===== src/rtl/key_pkg.sv =====
// Shared definitions for the key loader: parameter defaults and FSM state encoding.
package key_pkg;

    localparam int unsigned KEY_W_DEF     = 8;
    localparam int unsigned TIMEOUT_DEF   = 64;
    localparam int unsigned MAX_RETRY_DEF = 3;

    typedef enum logic [2:0] {
        StIdle,
        StShift,
        StCheck,
        StArmed,
        StError,
        StLockout
    } state_e;

endpackage


===== src/rtl/key_loader_if.sv =====
// Serial key input and key delivery signals between the key loader and its environment.
interface key_loader_if import key_pkg::*; #(
    parameter int unsigned KEY_W = KEY_W_DEF
) ();

    logic             start;
    logic             ser_valid;
    logic             ser_data;
    logic             ser_ready;
    logic [KEY_W-1:0] keyinput;
    logic             key_ok;
    logic             fsm_rst;
    logic             err;

    modport master (
        output start, ser_valid, ser_data,
        input  ser_ready, keyinput, key_ok, fsm_rst, err
    );

    modport slave (
        input  start, ser_valid, ser_data,
        output ser_ready, keyinput, key_ok, fsm_rst, err
    );

endinterface


===== src/rtl/key_shift_rx.sv =====
// Serial accumulator: LSB-first key shift register, bit counter and running even parity
// over the key bits plus the trailing parity bit.
module key_shift_rx import key_pkg::*; #(
    parameter int unsigned KEY_W = KEY_W_DEF
) (
    input  logic             clk,
    input  logic             rst,
    input  logic             clear,
    input  logic             accept,
    input  logic             data,
    output logic [KEY_W-1:0] key,
    output logic             full,
    output logic             parity_ok
);

    localparam int unsigned CW = $clog2(KEY_W + 2);

    logic [KEY_W-1:0] sreg_q, sreg_d;
    logic [CW-1:0]    count_q, count_d;
    logic             par_q, par_d;

    always_comb begin
        sreg_d  = sreg_q;
        count_d = count_q;
        par_d   = par_q;
        if (clear) begin
            sreg_d  = '0;
            count_d = '0;
            par_d   = 1'b0;
        end else if (accept) begin
            // Right-shifting KEY_W times lands the first bit at position 0.
            if (count_q < CW'(KEY_W)) begin
                sreg_d = {data, sreg_q[KEY_W-1:1]};
            end
            count_d = count_q + CW'(1);
            par_d   = par_q ^ data;
        end
    end

    always_ff @(posedge clk) begin
        if (!rst) begin
            sreg_q  <= '0;
            count_q <= '0;
            par_q   <= 1'b0;
        end else begin
            sreg_q  <= sreg_d;
            count_q <= count_d;
            par_q   <= par_d;
        end
    end

    assign key       = sreg_q;
    assign full      = (count_q == CW'(KEY_W));
    assign parity_ok = !par_q;

endmodule


===== src/rtl/key_loader.sv =====
// Loads a parity-protected serial key and delivers it to a locked FSM, with an idle
// timeout, a bounded number of retries and a sticky lockout.
module key_loader import key_pkg::*; #(
    parameter int unsigned KEY_W     = KEY_W_DEF,
    parameter int unsigned TIMEOUT   = TIMEOUT_DEF,
    parameter int unsigned MAX_RETRY = MAX_RETRY_DEF
) (
    input logic         clk,
    input logic         rst,
    key_loader_if.slave bus
);

    localparam int unsigned    TW          = $clog2(TIMEOUT + 1);
    localparam int unsigned    RW          = $clog2(MAX_RETRY + 1);
    localparam logic [TW-1:0]  TimeoutLast = TW'(TIMEOUT - 1);
    localparam logic [RW-1:0]  RetryMax    = RW'(MAX_RETRY);

    state_e           state_q, state_d;
    logic [TW-1:0]    timeout_q, timeout_d;
    logic [RW-1:0]    retry_q, retry_d;
    logic [KEY_W-1:0] key_q, key_d;
    logic             accept, rx_clear, rx_full, parity_ok;
    logic [KEY_W-1:0] rx_key;

    assign accept = (state_q == StShift) && bus.ser_valid;

    key_shift_rx #(
        .KEY_W (KEY_W)
    ) u_shift_rx (
        .clk       (clk),
        .rst       (rst),
        .clear     (rx_clear),
        .accept    (accept),
        .data      (bus.ser_data),
        .key       (rx_key),
        .full      (rx_full),
        .parity_ok (parity_ok)
    );

    always_ff @(posedge clk) begin
        if (!rst) begin
            state_q <= StIdle;
        end else begin
            state_q <= state_d;
        end
    end

    always_comb begin
        state_d   = state_q;
        timeout_d = timeout_q;
        retry_d   = retry_q;
        key_d     = key_q;
        rx_clear  = 1'b0;
        unique case (state_q)
            StIdle: begin
                if (bus.start) begin
                    state_d   = StShift;
                    timeout_d = '0;
                    rx_clear  = 1'b1;
                end
            end
            StShift: begin
                if (accept) begin
                    timeout_d = '0;
                    if (rx_full) begin
                        state_d = StCheck;
                    end
                end else if (timeout_q == TimeoutLast) begin
                    state_d = StError;
                    retry_d = retry_q + RW'(1);
                end else begin
                    timeout_d = timeout_q + TW'(1);
                end
            end
            StCheck: begin
                if (parity_ok) begin
                    state_d = StArmed;
                    key_d   = rx_key;
                end else begin
                    state_d = StError;
                    retry_d = retry_q + RW'(1);
                end
            end
            StError: begin
                if (retry_q >= RetryMax) begin
                    state_d = StLockout;
                end else if (bus.start) begin
                    state_d   = StShift;
                    timeout_d = '0;
                    rx_clear  = 1'b1;
                end
            end
            StArmed, StLockout: begin
                state_d = state_q;
            end
            default: state_d = StIdle;
        endcase
    end

    // key_q is loaded only on entry to ARMED, which is left only through reset.
    always_ff @(posedge clk) begin
        if (!rst) begin
            timeout_q <= '0;
            retry_q   <= '0;
            key_q     <= '0;
        end else begin
            timeout_q <= timeout_d;
            retry_q   <= retry_d;
            key_q     <= key_d;
        end
    end

    always_comb begin
        bus.ser_ready = (state_q == StShift);
        bus.key_ok    = (state_q == StArmed);
        bus.fsm_rst   = (state_q != StArmed);
        bus.err       = (state_q == StError) || (state_q == StLockout);
        bus.keyinput  = key_q;
    end

endmodule


===== src/flat_wrapper.sv =====
// flat-port wrapper written by rule: the top's interface ports become plain ports
module key_loader_flat import key_pkg::*;
#(
    parameter int unsigned KEY_W     = KEY_W_DEF,
    parameter int unsigned TIMEOUT   = TIMEOUT_DEF,
    parameter int unsigned MAX_RETRY = MAX_RETRY_DEF
)
  (clk, rst, bus_start, bus_ser_valid, bus_ser_data, bus_ser_ready, bus_keyinput, bus_key_ok, bus_fsm_rst, bus_err);
  key_loader_if #(.KEY_W(KEY_W)) bus_i ();
  input logic clk;
  input logic rst;
  input wire logic [$bits(bus_i.start)-1:0] bus_start;
  input wire logic [$bits(bus_i.ser_valid)-1:0] bus_ser_valid;
  input wire logic [$bits(bus_i.ser_data)-1:0] bus_ser_data;
  output wire logic [$bits(bus_i.ser_ready)-1:0] bus_ser_ready;
  output wire logic [$bits(bus_i.keyinput)-1:0] bus_keyinput;
  output wire logic [$bits(bus_i.key_ok)-1:0] bus_key_ok;
  output wire logic [$bits(bus_i.fsm_rst)-1:0] bus_fsm_rst;
  output wire logic [$bits(bus_i.err)-1:0] bus_err;
  assign bus_i.start = bus_start;
  assign bus_i.ser_valid = bus_ser_valid;
  assign bus_i.ser_data = bus_ser_data;
  assign bus_ser_ready = bus_i.ser_ready;
  assign bus_keyinput = bus_i.keyinput;
  assign bus_key_ok = bus_i.key_ok;
  assign bus_fsm_rst = bus_i.fsm_rst;
  assign bus_err = bus_i.err;
  key_loader #(.KEY_W(KEY_W), .TIMEOUT(TIMEOUT), .MAX_RETRY(MAX_RETRY)) u_core (.clk(clk), .rst(rst), .bus(bus_i));
endmodule

===== config.mk =====
export PLATFORM = asap7
export DESIGN_NAME = key_loader_flat
export DESIGN_NICKNAME = d
export VERILOG_FILES = /design/src/rtl/key_pkg.sv /design/src/rtl/key_loader_if.sv /design/src/rtl/key_shift_rx.sv /design/src/rtl/key_loader.sv /design/src/flat_wrapper.sv
export SDC_FILE = /design/constraint.sdc
export NUM_CORES = 1
export LEC_CHECK = 0
export BUFFER_PORTS_ARGS = -buffer_cell BUFx2_ASAP7_75t_R
export CAP_MARGIN = 10
export CORE_MARGIN = 1.5
export CORE_UTILIZATION = 52
export CORNER = BC
export CTS_CLUSTER_DIAMETER = 15
export DETAILED_ROUTE_END_ITERATION = 7
export PLACE_DENSITY = 0.83
export SLEW_MARGIN = 10
export SYNTH_ARGS = -nofsm -noshare
export SYNTH_HDL_FRONTEND = slang
export SYNTH_HIERARCHICAL = 1
export SYNTH_MINIMUM_KEEP_SIZE = 0
export SYNTH_SLANG_ARGS = --single-unit

===== constraint.sdc =====
# times in ps, capacitances in fF
create_clock -name clk -period 560 [get_ports clk]
set_input_delay 56 -clock clk [delete_from_list [all_inputs] [get_ports clk]]
set_output_delay 56 -clock clk [all_outputs]
set_load 5 [all_outputs]

==> impl_results.md, run 1 <==
- Vias in the first global route: 1512
- Max IR drop VDD: 2150 uV
- Logic pwr share: 0.434
- Required @ worst endpoint: 504 ps
- Max-slew violations: 0
- Synth Instances: 196
- Core box area: 44.1 sq um
- Sw power: 130 uW
- CTS Buf Count: 5
- Die Ht: 9.86 microns
- Critical path capture point type: output pin
- Top FF cell, synth: DFFHQNx1
- Final min period: 246 ps
- Post-synth top cells: INVx1, DFFHQNx1, OA211x2
- DIE AREA: 97.3 sq um
- Synth top area share: 0.393
- Most frequent cell after synthesis: INVx1
- Crit Reg-Reg Endpoint: u_core/state_q[1]$_SDFFE_PN0P_
- R2r startpoint: u_core/state_q[0]$_SDFFE_PN0P_
- CTS tree: done
- 1st-iter DRT viols: 47
- Hold buffers post-CTS: 0
- Die W: 9.86 microns
- Vias per std cell: 6.57
- Clk_skew: 3.89 ps
- Worst hold slack: 40.2 ps
- GPL Wtd Cong: 0.495
- Hold path start: bus_ser_data
- Area contributors post-synth: DFFHQNx1, OA211x2, INVx1
- Startpoint types: flip-flop
- WHS Path Cells: 2
- Max Clk Rate: 4.07 GHz
- Cell Rows: 24
- Worst Path Buf+Inv: 3
- Setup_tns: 0 ps
- Warnings, synthesis: 34
- Synth area leader: DFFHQNx1
- Total grt overflow: 0
- Syn_nets: 201
- Share of cells above drive strength 1: 0.346
- DRT M2 WL: 169 microns
- Worst slew pin tran: 92.3 ps
- Final HPWL DP: 273 microns
- CTS Root Cell: BUFx2
- Cells after DPL: 249
- Post-CTS setup buffers: 0
- Final setup fails: 0
- Post-route design area: 26.6 sq um
- Routed wl M3: 168 microns
- Setup CP Type: reg2out
- Num Clock Sinks: 33
- FF-to-FF setup slack: 323 ps
- Largest net degree at the start of global routing: 27
- Internal: 214 uW
- Crit-path max cell delay: 75 ps
- Final hold violations: 0
- H-tree levels: 2
- First-pass GRT wire length: 648 microns
- M4 WL: 29 microns
- Post-cts gate resize count: 0
- Place WS: 320 ps
- Slowest stage cell, crit path: DFFHQNx1
- Yosys reg bits: 33
- Routed wire length per instance: 1.48 microns
- Ys async rst share: 0
- Worst Hold End: u_core/u_shift_rx/key[7]$_SDFFE_PP0P_
- Top delay family on crit path: flip-flops
- # fillers: 229
- Clock latency on the worst-skew pair: 38 ps
- Worst-path cell chain: INVx2, AND3x1, INVx1, BUFx2
- Sw frac: 0.377
- Non-filler instance count after layout: 256
- WL final: 380 microns
- RSZ-0062 raised after global routing: false
- Area grow syn2layout: 8.69%
- Hold Crit Class: in2reg
- PortBufs: 16
- Max_slew headroom: 0.712
- Arr. time, crit path: 190 ps
- Clock network power share: 0.160
- FF-to-FF path depth: 5
- Unique masters post-synth: 31
- # diodes: 0
- Mapped Area: 24.5 sq um
- DR pass1 iterations: 4
- Overall global routing resource usage: 0.0504
- PD cells: 12900 mW/mm^2
- Avg Inst Size Synth: 0.125 sq um
- Max Buffers Root-to-Sink: 2
- Io pins: 17
- Antenna Nets Post-Route: 0
- Placed Area: 26.0 sq um
- DRC: 0
- Run status: complete, no violations
- CP Max Fanout: 16
- Period utilisation layout: 0.439
- Reg clk slew, reported paths: 24 ps
- Final #Nets: 213
- Initial Util: 0.556
- Leakage power: 0.0165 uW
- Sequential share of the synthesized area: 0.393
- Via count: 1681
- Flop pwr share: 0.407
- Final WS setup: 314 ps
- Max Cap Viol: 0
## logic make-up after synthesis
group / count (synthesis) / share of synthesized area
XOR/XNOR: 1 / 0.00655
buffers and inverters: 46 / 0.108
AO/OA/AOI/OAI: 60 / 0.279
flip-flops: 33 / 0.393
AND/OR/NAND/NOR: 56 / 0.214
## worst reg2reg max path, stage by stage, from the launching register on
cell	delay (ps)
DFFHQNx1	75
INVx2	27
AND4x1	52
AO32x2	39
AO221x1	18
AND3x2	20
## worst max path at each step
stage	start	to	depth (start not counted)	slack (ps)
finish	u_core/state_q[0]$_SDFFE_PN0P_	bus_fsm_rst	4	314
global route	u_core/state_q[0]$_SDFFE_PN0P_	bus_fsm_rst	4	303
CTS	u_core/state_q[0]$_SDFFE_PN0P_	bus_fsm_rst	4	315
detailed placement	u_core/state_q[0]$_SDFFE_PN0P_	u_core/state_q[1]$_SDFFE_PN0P_	5	320
global placement	u_core/state_q[0]$_SDFFE_PN0P_	u_core/state_q[1]$_SDFFE_PN0P_	5	325
floorplan	u_core/state_q[0]$_SDFFE_PN0P_	u_core/u_shift_rx/key[3]$_SDFFE_PP0P_	9	358
## final cells by class
class,instances,area (sq um),area share
well taps,48,1.40,0.0526
inverters,35,1.55,0.0581
clock buffers,6,0.598,0.0225
multi-input cells,117,12.2,0.459
flip-flops and latches,33,9.62,0.361
repair buffers,16,1.17,0.0438
clock inverters,1,0.0729,0.00274
## power by group through the flow
stage / registers (uW) / logic, uW / clock network (uW)
5_1_grt: 141 / 157 / 58.6
3_5_place_dp: 144 / 149 / 0
4_1_cts: 140 / 150 / 55.5
2_1_floorplan: 133 / 151 / 0
3_3_place_gp: 143 / 149 / 0
6_report: 140 / 149 / 54.9
## registers in the layout, summed over array words and instances (netlist names)
name,flops
u_core/u_shift_rx/par_q,1
u_core/u_shift_rx/count_q,4
u_core/u_shift_rx/key,8
u_core/state_q,3
u_core/timeout_q,7
u_core/bus.keyinput,8
u_core/retry_q,2
## through the flow
step                      total power (uW)  utilization
after floorplan                        284            -
after global placement                 292        0.589
after detailed placement               293        0.589
after CTS                              345        0.604
after global routing                   357        0.604
final                                  344        0.604
## per-layer routing
metal | global-route usage | vias to the layer above | part of all wire
M3 | 0.0836 | 81 | 0.44
M2 | 0.123 | 886 | 0.44
M5 | 0.0252 | 0 | 0.034
M7 | 0 | - | 0
M4 | 0.0153 | 13 | 0.076
M1 | - | 701 | -
M6 | 0 | 0 | 0
## cell usage in the layout (no fill, tap or decap), types with 2 or more instances in the layout
master	instances
OR2x2	3
AND4x1	4
DFFHQNx1	33
OA21x2	8
AND3x1	11
AO32x1	3
AO221x1	2
NAND2x1	13
OAI21x1	4
OR3x1	8
AO31x2	2
AND2x2	8
AND3x2	2
BUFx2	21
OA211x2	20
AO21x1	14
INVx1	34
AOI21x1	5
No activity file was read; power rests on OpenSTA's default activity.
==> run 2: changes to the inputs <==
clock period = 250 ps   (was 560 ps; I/O delays follow)
==> run 2 against run 1 <==
Effect of this change: sequential power increased by 120%; global-route usage is 0.21 points lower; wire length shrank 1.3%; flip-flop and latch count stayed put; cell count grew 0.39%; die area unchanged; design area up 0.33%; via count shrank 1.0%; setup slack worse by 270 ps; first-iteration DRC count decreased by 19%; clock skew decreased by 0.56 ps; worst hold slack lost 30 ps; critical path type is now reg2reg; critical endpoint is now u_core/state_q[1]$_SDFFE_PN0P_; largest cell class unchanged.
==> impl_results.md, run 2 (synthesis results as in run 1) <==
- Run status: complete, no violations (unchanged)
- Final HPWL DP: 268 microns (was 273 microns)
- Worst-path cell chain: AND4x1, AO32x2, AO221x1, AND3x2 (was INVx2, AND3x1, INVx1, BUFx2)
- Antenna Nets Post-Route: 0 (unchanged)
- Hold buffers post-CTS: 0 (unchanged)
- Die Ht: 9.86 microns (unchanged)
- Initial Util: 0.556 (unchanged)
- Arr. time, crit path: 231 ps (was 190 ps)
- Top delay family on crit path: simple AND/OR/NAND/NOR gates (was flip-flops)
- Vias per std cell: 6.47 (was 6.57)
- Cell Rows: 24 (unchanged)
- Worst Path Buf+Inv: 0 (was 3)
- Leakage power: 0.0166 uW (was 0.0165 uW)
- Required @ worst endpoint: 280 ps (was 504 ps)
- Max IR drop VDD: 5030 uV (was 2150 uV)
- CTS Root Cell: BUFx2 (unchanged)
- Worst slew pin tran: 66.5 ps (was 92.3 ps)
- Crit-path max cell delay: 61 ps (was 75 ps)
- Final min period: 201 ps
- Placed Area: 26.0 sq um (about the same)
- Max Cap Viol: 0 (unchanged)
- PD cells: 29000 mW/mm^2 (was 12900 mW/mm^2)
- RSZ-0062 raised after global routing: false (unchanged)
- Most frequent cells in the layout: INVx1, DFFHQNx1, BUFx2 (unchanged)
- Multi-input logic area: 12.2 sq um (unchanged)
- WL final: 375 microns (was 380 microns)
- Core box area: 44.1 sq um (unchanged)
- Cells after DPL: 250 (was 249)
- Max_slew headroom: 0.792 (was 0.712)
- Crit Reg-Reg Endpoint: u_core/state_q[1]$_SDFFE_PN0P_ (unchanged)
- Max Clk Rate: 4.97 GHz
- Share of cells above drive strength 1: 0.349 (was 0.346)
- CP Max Fanout: 12 (was 16)
- DR pass1 iterations: 3 (was 4)
- Die W: 9.86 microns (unchanged)
- CTS tree: done (unchanged)
- FF-to-FF path depth: 4 (was 5)
- Non-filler instance count after layout: 257 (was 256)
- Worst Hold End: u_core/u_shift_rx/key[7]$_SDFFE_PP0P_ (unchanged)
- Overall global routing resource usage: 0.0482 (was 0.0504)
- R2r startpoint: u_core/state_q[2]$_SDFFE_PN0P_ (was u_core/state_q[0]$_SDFFE_PN0P_)
- Setup CP Type: reg2reg (was reg2out)
- Commonest non-fill, non-tap cell in the layout: INVx1 (unchanged)
- Startpoint types: flip-flop (unchanged)
- # diodes: 0 (unchanged)
- Routed wire length per instance: 1.46 microns (was 1.48 microns)
- WHS Path Cells: 2 (unchanged)
- H-tree levels: 2 (unchanged)
- Final #Nets: 214 (was 213)
- Period utilisation layout: 0.805
- Setup_tns: 0 ps (unchanged)
- Num Clock Sinks: 33 (unchanged)
- DRC: 0 (unchanged)
- Post-cts gate resize count: 0 (unchanged)
- FF-to-FF setup slack: 49 ps (was 323 ps)
- GPL Wtd Cong: 0.487 (was 0.495)
- Hold Crit Class: in2reg (unchanged)
- FF+latch area: 9.62 sq um (unchanged)
- First-pass GRT wire length: 625 microns (was 648 microns)
- Largest net degree at the start of global routing: 27 (unchanged)
- Final setup fails: 0 (unchanged)
- Max-slew violations: 0 (unchanged)
- Post-CTS setup buffers: 0 (unchanged)
- CTS Buf Count: 5 (unchanged)
- Io pins: 17 (unchanged)
- Clk_skew: 3.33 ps (was 3.89 ps)
- Hold path start: bus_ser_data (unchanged)
- Critical path capture point type: flip-flop (was output pin)
- Reg clk slew, reported paths: 23 ps (was 24 ps)
- Vias in the first global route: 1481 (was 1512)
- Max Buffers Root-to-Sink: 2 (unchanged)
- Final core occ: 0.606 (was 0.604)
- Area grow syn2layout: 9.05% (was 8.69%)
- DIE AREA: 97.3 sq um (unchanged)
- 1st-iter DRT viols: 38 (was 47)
- PortBufs: 16 (unchanged)
- Final hold violations: 0 (unchanged)
- Total grt overflow: 0 (unchanged)
- Clock latency on the worst-skew pair: 37 ps (was 38 ps)
- # fillers: 250 (was 229)
- Slowest stage cell, crit path: DFFHQNx1 (unchanged)
- Post-route design area: 26.7 sq um (was 26.6 sq um)
- Via count: 1664 (was 1681)
==> run 2: worst max path at each step <==
stage / slack (ps) / depth (start not counted) / from / end
global placement: 48 / 4 / u_core/state_q[2]$_SDFFE_PN0P_ / u_core/state_q[1]$_SDFFE_PN0P_
floorplan: 48 / 9 / u_core/state_q[0]$_SDFFE_PN0P_ / u_core/u_shift_rx/key[3]$_SDFFE_PP0P_
detailed placement: 47 / 4 / u_core/state_q[2]$_SDFFE_PN0P_ / u_core/state_q[1]$_SDFFE_PN0P_
global route: 41 / 4 / u_core/state_q[1]$_SDFFE_PN0P_ / bus_fsm_rst
CTS: 50 / 4 / u_core/state_q[1]$_SDFFE_PN0P_ / bus_fsm_rst
finish: 49 / 4 / u_core/state_q[2]$_SDFFE_PN0P_ / u_core/state_q[1]$_SDFFE_PN0P_
==> run 2: stage by stage <==
step                hold WS (ps)  worst slack (ps)  power, uW
finish                      9.75              48.6        774
global route                6.78              40.9        799
CTS                         8.67              49.7        777
detailed placement          51.4              47.2        660
global placement            51.2              48.0        659
floorplan                   36.1              47.8        635
==> run 2: metal layers <==
layer	global-route usage	wire, microns	part of all wire	vias to the layer above
M1	-	-	-	703
M2	0.113	168	0.45	867
M3	0.0836	162	0.43	82
M4	0.0153	31	0.083	12
M5	0.0244	12	0.032	0
M6	0	0	0	0
M7	0	0	0	-
==> run 2: cell type report <==
type,instances,area share
clock buffer,6,0.0224
clock inverter,1,0.00273
inverter,35,0.0579
multi-input combinational,117,0.457
sequential,33,0.360
tap,48,0.0524
timing repair buffer,17,0.0469
==> run 2: power by group <==
group | internal [uW] | switching [uW]
clock network | 56.0 | 67.4
registers | 268 | 33.7
logic | 158 | 191
total | 483 | 292
==> run 3: changes to the inputs <==
ABC_AREA = 1   (was unset)
PLACE_DENSITY = 0.85   (was 0.83)
clock period = 170 ps   (was 250 ps; I/O delays follow)
==> run 3 against run 2 <==
Effect of this change: the run now ends with negative setup slack unresolved; setup slack got worse by 60 ps; clock power rose by 97%; design area rose by 36%; sequential power rose by 41%; largest power group unchanged.
==> impl_results.md, run 3 <==
- Synth area leader: DFFHQNx1 (unchanged)
- Syn_nets: 224 (was 201)
- FF-to-FF setup slack: -11 ps (was 49 ps)
- Most frequent cells in the layout: INVx1, DFFHQNx1, BUFx3 (was INVx1, DFFHQNx1, BUFx2)
- Required @ worst endpoint: 200 ps (was 280 ps)
- Clock latency on the worst-skew pair: 39 ps (was 37 ps)
- H-tree levels: 2 (unchanged)
- Vias per std cell: 6.05 (was 6.47)
- Routed wire length per instance: 1.61 microns (was 1.46 microns)
- Commonest non-fill, non-tap cell in the layout: INVx1 (unchanged)
- Sequential share of the synthesized area: 0.345 (was 0.393)
- CTS Root Cell: BUFx2 (unchanged)
- Max IR drop VDD: 11000 uV (was 5030 uV)
- Overall global routing resource usage: 0.0576 (was 0.0482)
- Leakage power: 0.0266 uW (was 0.0166 uW)
- Max_slew headroom: 0.827 (was 0.792)
- Worst-path cell chain: BUFx6f, NAND3x2, BUFx6f, BUFx3, NOR2x2, OAI21x1, BUFx3, NAND3x1, AOI21x1 (was AND4x1, AO32x2, AO221x1, AND3x2)
- Avg Inst Size Synth: 0.127 sq um (was 0.125 sq um)
- Period utilisation layout: 1.07 (was 0.805)
- CTS tree: done (unchanged)
- Io pins: 17 (unchanged)
- Most frequent cell after synthesis: INVx1 (unchanged)
- Crit-path max cell delay: 50 ps (was 61 ps)
- Mapped Area: 27.9 sq um (was 24.5 sq um)
- Reg clk slew, reported paths: 27 ps (was 23 ps)
- Via count: 2009 (was 1664)
- Slowest stage cell, crit path: DFFHQNx1 (unchanged)
- Cell Rows: 26 (was 24)
- Hold buffers post-CTS: 0 (unchanged)
- Max Clk Rate: 5.51 GHz (was 4.97 GHz)
- DRC: 0 (unchanged)
- DR pass1 iterations: 3 (unchanged)
- R2r startpoint: u_core/state_q[1]$_SDFFE_PN0P_ (was u_core/state_q[2]$_SDFFE_PN0P_)
- Final WS setup: -11.3 ps (was 48.6 ps)
- # diodes: 0 (unchanged)
- Max Cap Viol: 0 (unchanged)
- Arr. time, crit path: 211 ps (was 231 ps)
- Share of cells above drive strength 1: 0.482 (was 0.349)
- Final HPWL DP: 344 microns (was 268 microns)
- Top FF cell, synth: DFFHQNx1 (unchanged)
- Ys async rst share: 0 (unchanged)
- DRT M2 WL: 204 microns (was 168 microns)
- Area grow syn2layout: 30.2% (was 9.05%)
- Routed wl M3: 278 microns (was 162 microns)
- Unique masters post-synth: 33 (was 31)
- PD cells: 43900 mW/mm^2 (was 29000 mW/mm^2)
- WL final: 534 microns (was 375 microns)
- Max Buffers Root-to-Sink: 2 (unchanged)
- Failing checks: negative setup slack
- M4 WL: 40 microns (was 31 microns)
- GPL Wtd Cong: 0.547 (was 0.487)
- Worst Setup EP: u_core/state_q[1]$_SDFFE_PN0P_ (unchanged)
- Die Ht: 10.3 microns (was 9.86 microns)
- Synth top area share: 0.345 (was 0.393)
- FF-to-FF path depth: 9 (was 4)
- Clk_skew: 3.78 ps (was 3.33 ps)
- 1st-iter DRT viols: 51 (was 38)
- Startpoint types: flip-flop (unchanged)
- RSZ-0062 raised after global routing: true (was false)
- Warnings, synthesis: 34 (unchanged)
- Post-synth top cells: INVx1, DFFHQNx1, NAND2x1 (was INVx1, DFFHQNx1, OA211x2)
- Setup_tns: -103 ps (was 0 ps)
- DIE AREA: 107 sq um (was 97.3 sq um)
- Area contributors post-synth: DFFHQNx1, NAND2x1, OA21x2 (was DFFHQNx1, OA211x2, INVx1)
- Final min period: 181 ps (was 201 ps)
- CTS Buf Count: 5 (unchanged)
- Num Clock Sinks: 33 (unchanged)
- Max-slew violations: 0 (unchanged)
- Worst hold slack: 3.97 ps (was 9.75 ps)
- Total grt overflow: 0 (unchanged)
- Crit Reg-Reg Endpoint: u_core/state_q[1]$_SDFFE_PN0P_ (unchanged)
- Final core occ: 0.709 (was 0.606)
- Final hold violations: 0 (unchanged)
- Initial Util: 0.545 (was 0.556)
- Final setup fails: 24 (was 0)
- Critical path capture point type: flip-flop (unchanged)
- Multi-input logic area: 16.2 sq um (was 12.2 sq um)
- Die W: 10.3 microns (was 9.86 microns)
- Antenna Nets Post-Route: 0 (unchanged)
- CP Launch Point: u_core/state_q[1]$_SDFFE_PN0P_ (was u_core/state_q[2]$_SDFFE_PN0P_)
- Largest net degree at the start of global routing: 14 (was 27)
- Run status: complete, but fails checks (was complete, no violations)
- # fillers: 197 (was 250)
- Vias in the first global route: 1801 (was 1481)
- Yosys reg bits: 33 (unchanged)
- CP Max Fanout: 4 (was 12)
- Final #Nets: 284 (was 214)
- Setup CP Type: reg2reg (unchanged)
- Worst slew pin tran: 55.5 ps (was 66.5 ps)
- PortBufs: 16 (unchanged)
- Synth Instances: 219 (was 196)
- FF+latch area: 9.65 sq um (was 9.62 sq um)
- Hold Crit Class: in2reg (unchanged)
- Core box area: 51.2 sq um (was 44.1 sq um)
- First-pass GRT wire length: 820 microns (was 625 microns)
-- run 3: changes by cell type in the layout (fill, tap and decap cells not counted), sizes merged, moves of 9 or more --
cell | previous run | this run
OAI21 | 4 | 15
OA21 | 8 | 18
NOR2 | 1 | 21
AOI21 | 5 | 14
OA211 | 20 | 1
INV | 36 | 46
BUF | 23 | 63
-- run 3: kinds of logic after synthesis --
family / Yosys count / synth area share
compound gates: 59 / 0.231
xor+xnor: 5 / 0.0288
buf+inv: 50 / 0.102
flops: 33 / 0.345
simple gates: 72 / 0.293
-- run 3: area by class of cell --
class                           instances  area share
Sequential cell                        33       0.266
Tap cell                               52      0.0418
Timing Repair Buffer                   57       0.158
Clock buffer                            6      0.0221
Clock inverter                          2     0.00482
Inverter                               44      0.0607
Multi-Input combinational cell        138       0.446
-- run 3: how the worst min path moves through the flow --
stage / from / endpoint / slack (ps) / cells after the start
after floorplan: rst / u_core/u_shift_rx/count_q[3]$_SDFFE_PP0P_ / 30 / 4
after global placement: rst / u_core/state_q[2]$_SDFFE_PN0P_ / 44 / 3
after detailed placement: rst / u_core/state_q[2]$_SDFFE_PN0P_ / 45 / 3
after CTS: rst / u_core/state_q[2]$_SDFFE_PN0P_ / 1 / 3
after global routing: rst / u_core/state_q[2]$_SDFFE_PN0P_ / 2 / 3
final: rst / u_core/state_q[2]$_SDFFE_PN0P_ / 4 / 3
-- run 3: what timing repair did --
item	CTS	global route
pin swaps	10	9
endpoints found under the setup margin	4	36
setup buffers	11	6
gates cloned	0	2
resized for setup	22	15
-- run 3: power by group --
| part | total, uW | switching, uW | internal (uW) | leakage (uW) |
|---|---|---|---|---|
| logic | 923 | 472 | 451 | 0.0203 |
| clock network | 242 | 116 | 126 | 0.000805 |
| registers | 426 | 39.1 | 387 | 0.00551 |
-- run 3: worst max-delay path, delay by kind of cell (launching register included) --
family	cells	cell delay, ps
AOI/OAI and AO/OA	2	22
buffers and inverters	4	69
DFF	1	50
and+or+nand+nor	3	30
-- run 3: stage by stage --
step / total power [uW] / cells / instance area, sq um / setup WS (ps)
after floorplan: 980 / 219 / 28.1 / -3.48
after global placement: 1140 / 305 / 32.4 / 0.384
after detailed placement: 1150 / 305 / 32.4 / -2.86
after CTS: 1510 / 324 / 35.0 / -9.81
after global routing: 1630 / 332 / 36.3 / -17.4
final: 1590 / 332 / 36.3 / -11.3
-- run 3: routing by layer --
| metal | part of all wire | vias up | track usage |
|---|---|---|---|
| M1 | - | 813 | - |
| M2 | 0.38 | 1077 | 0.129 |
| M3 | 0.52 | 106 | 0.114 |
| M4 | 0.075 | 13 | 0.0160 |
| M5 | 0.019 | 0 | 0.0192 |
| M6 | 0 | 0 | 0 |
| M7 | 0 | - | 0 |
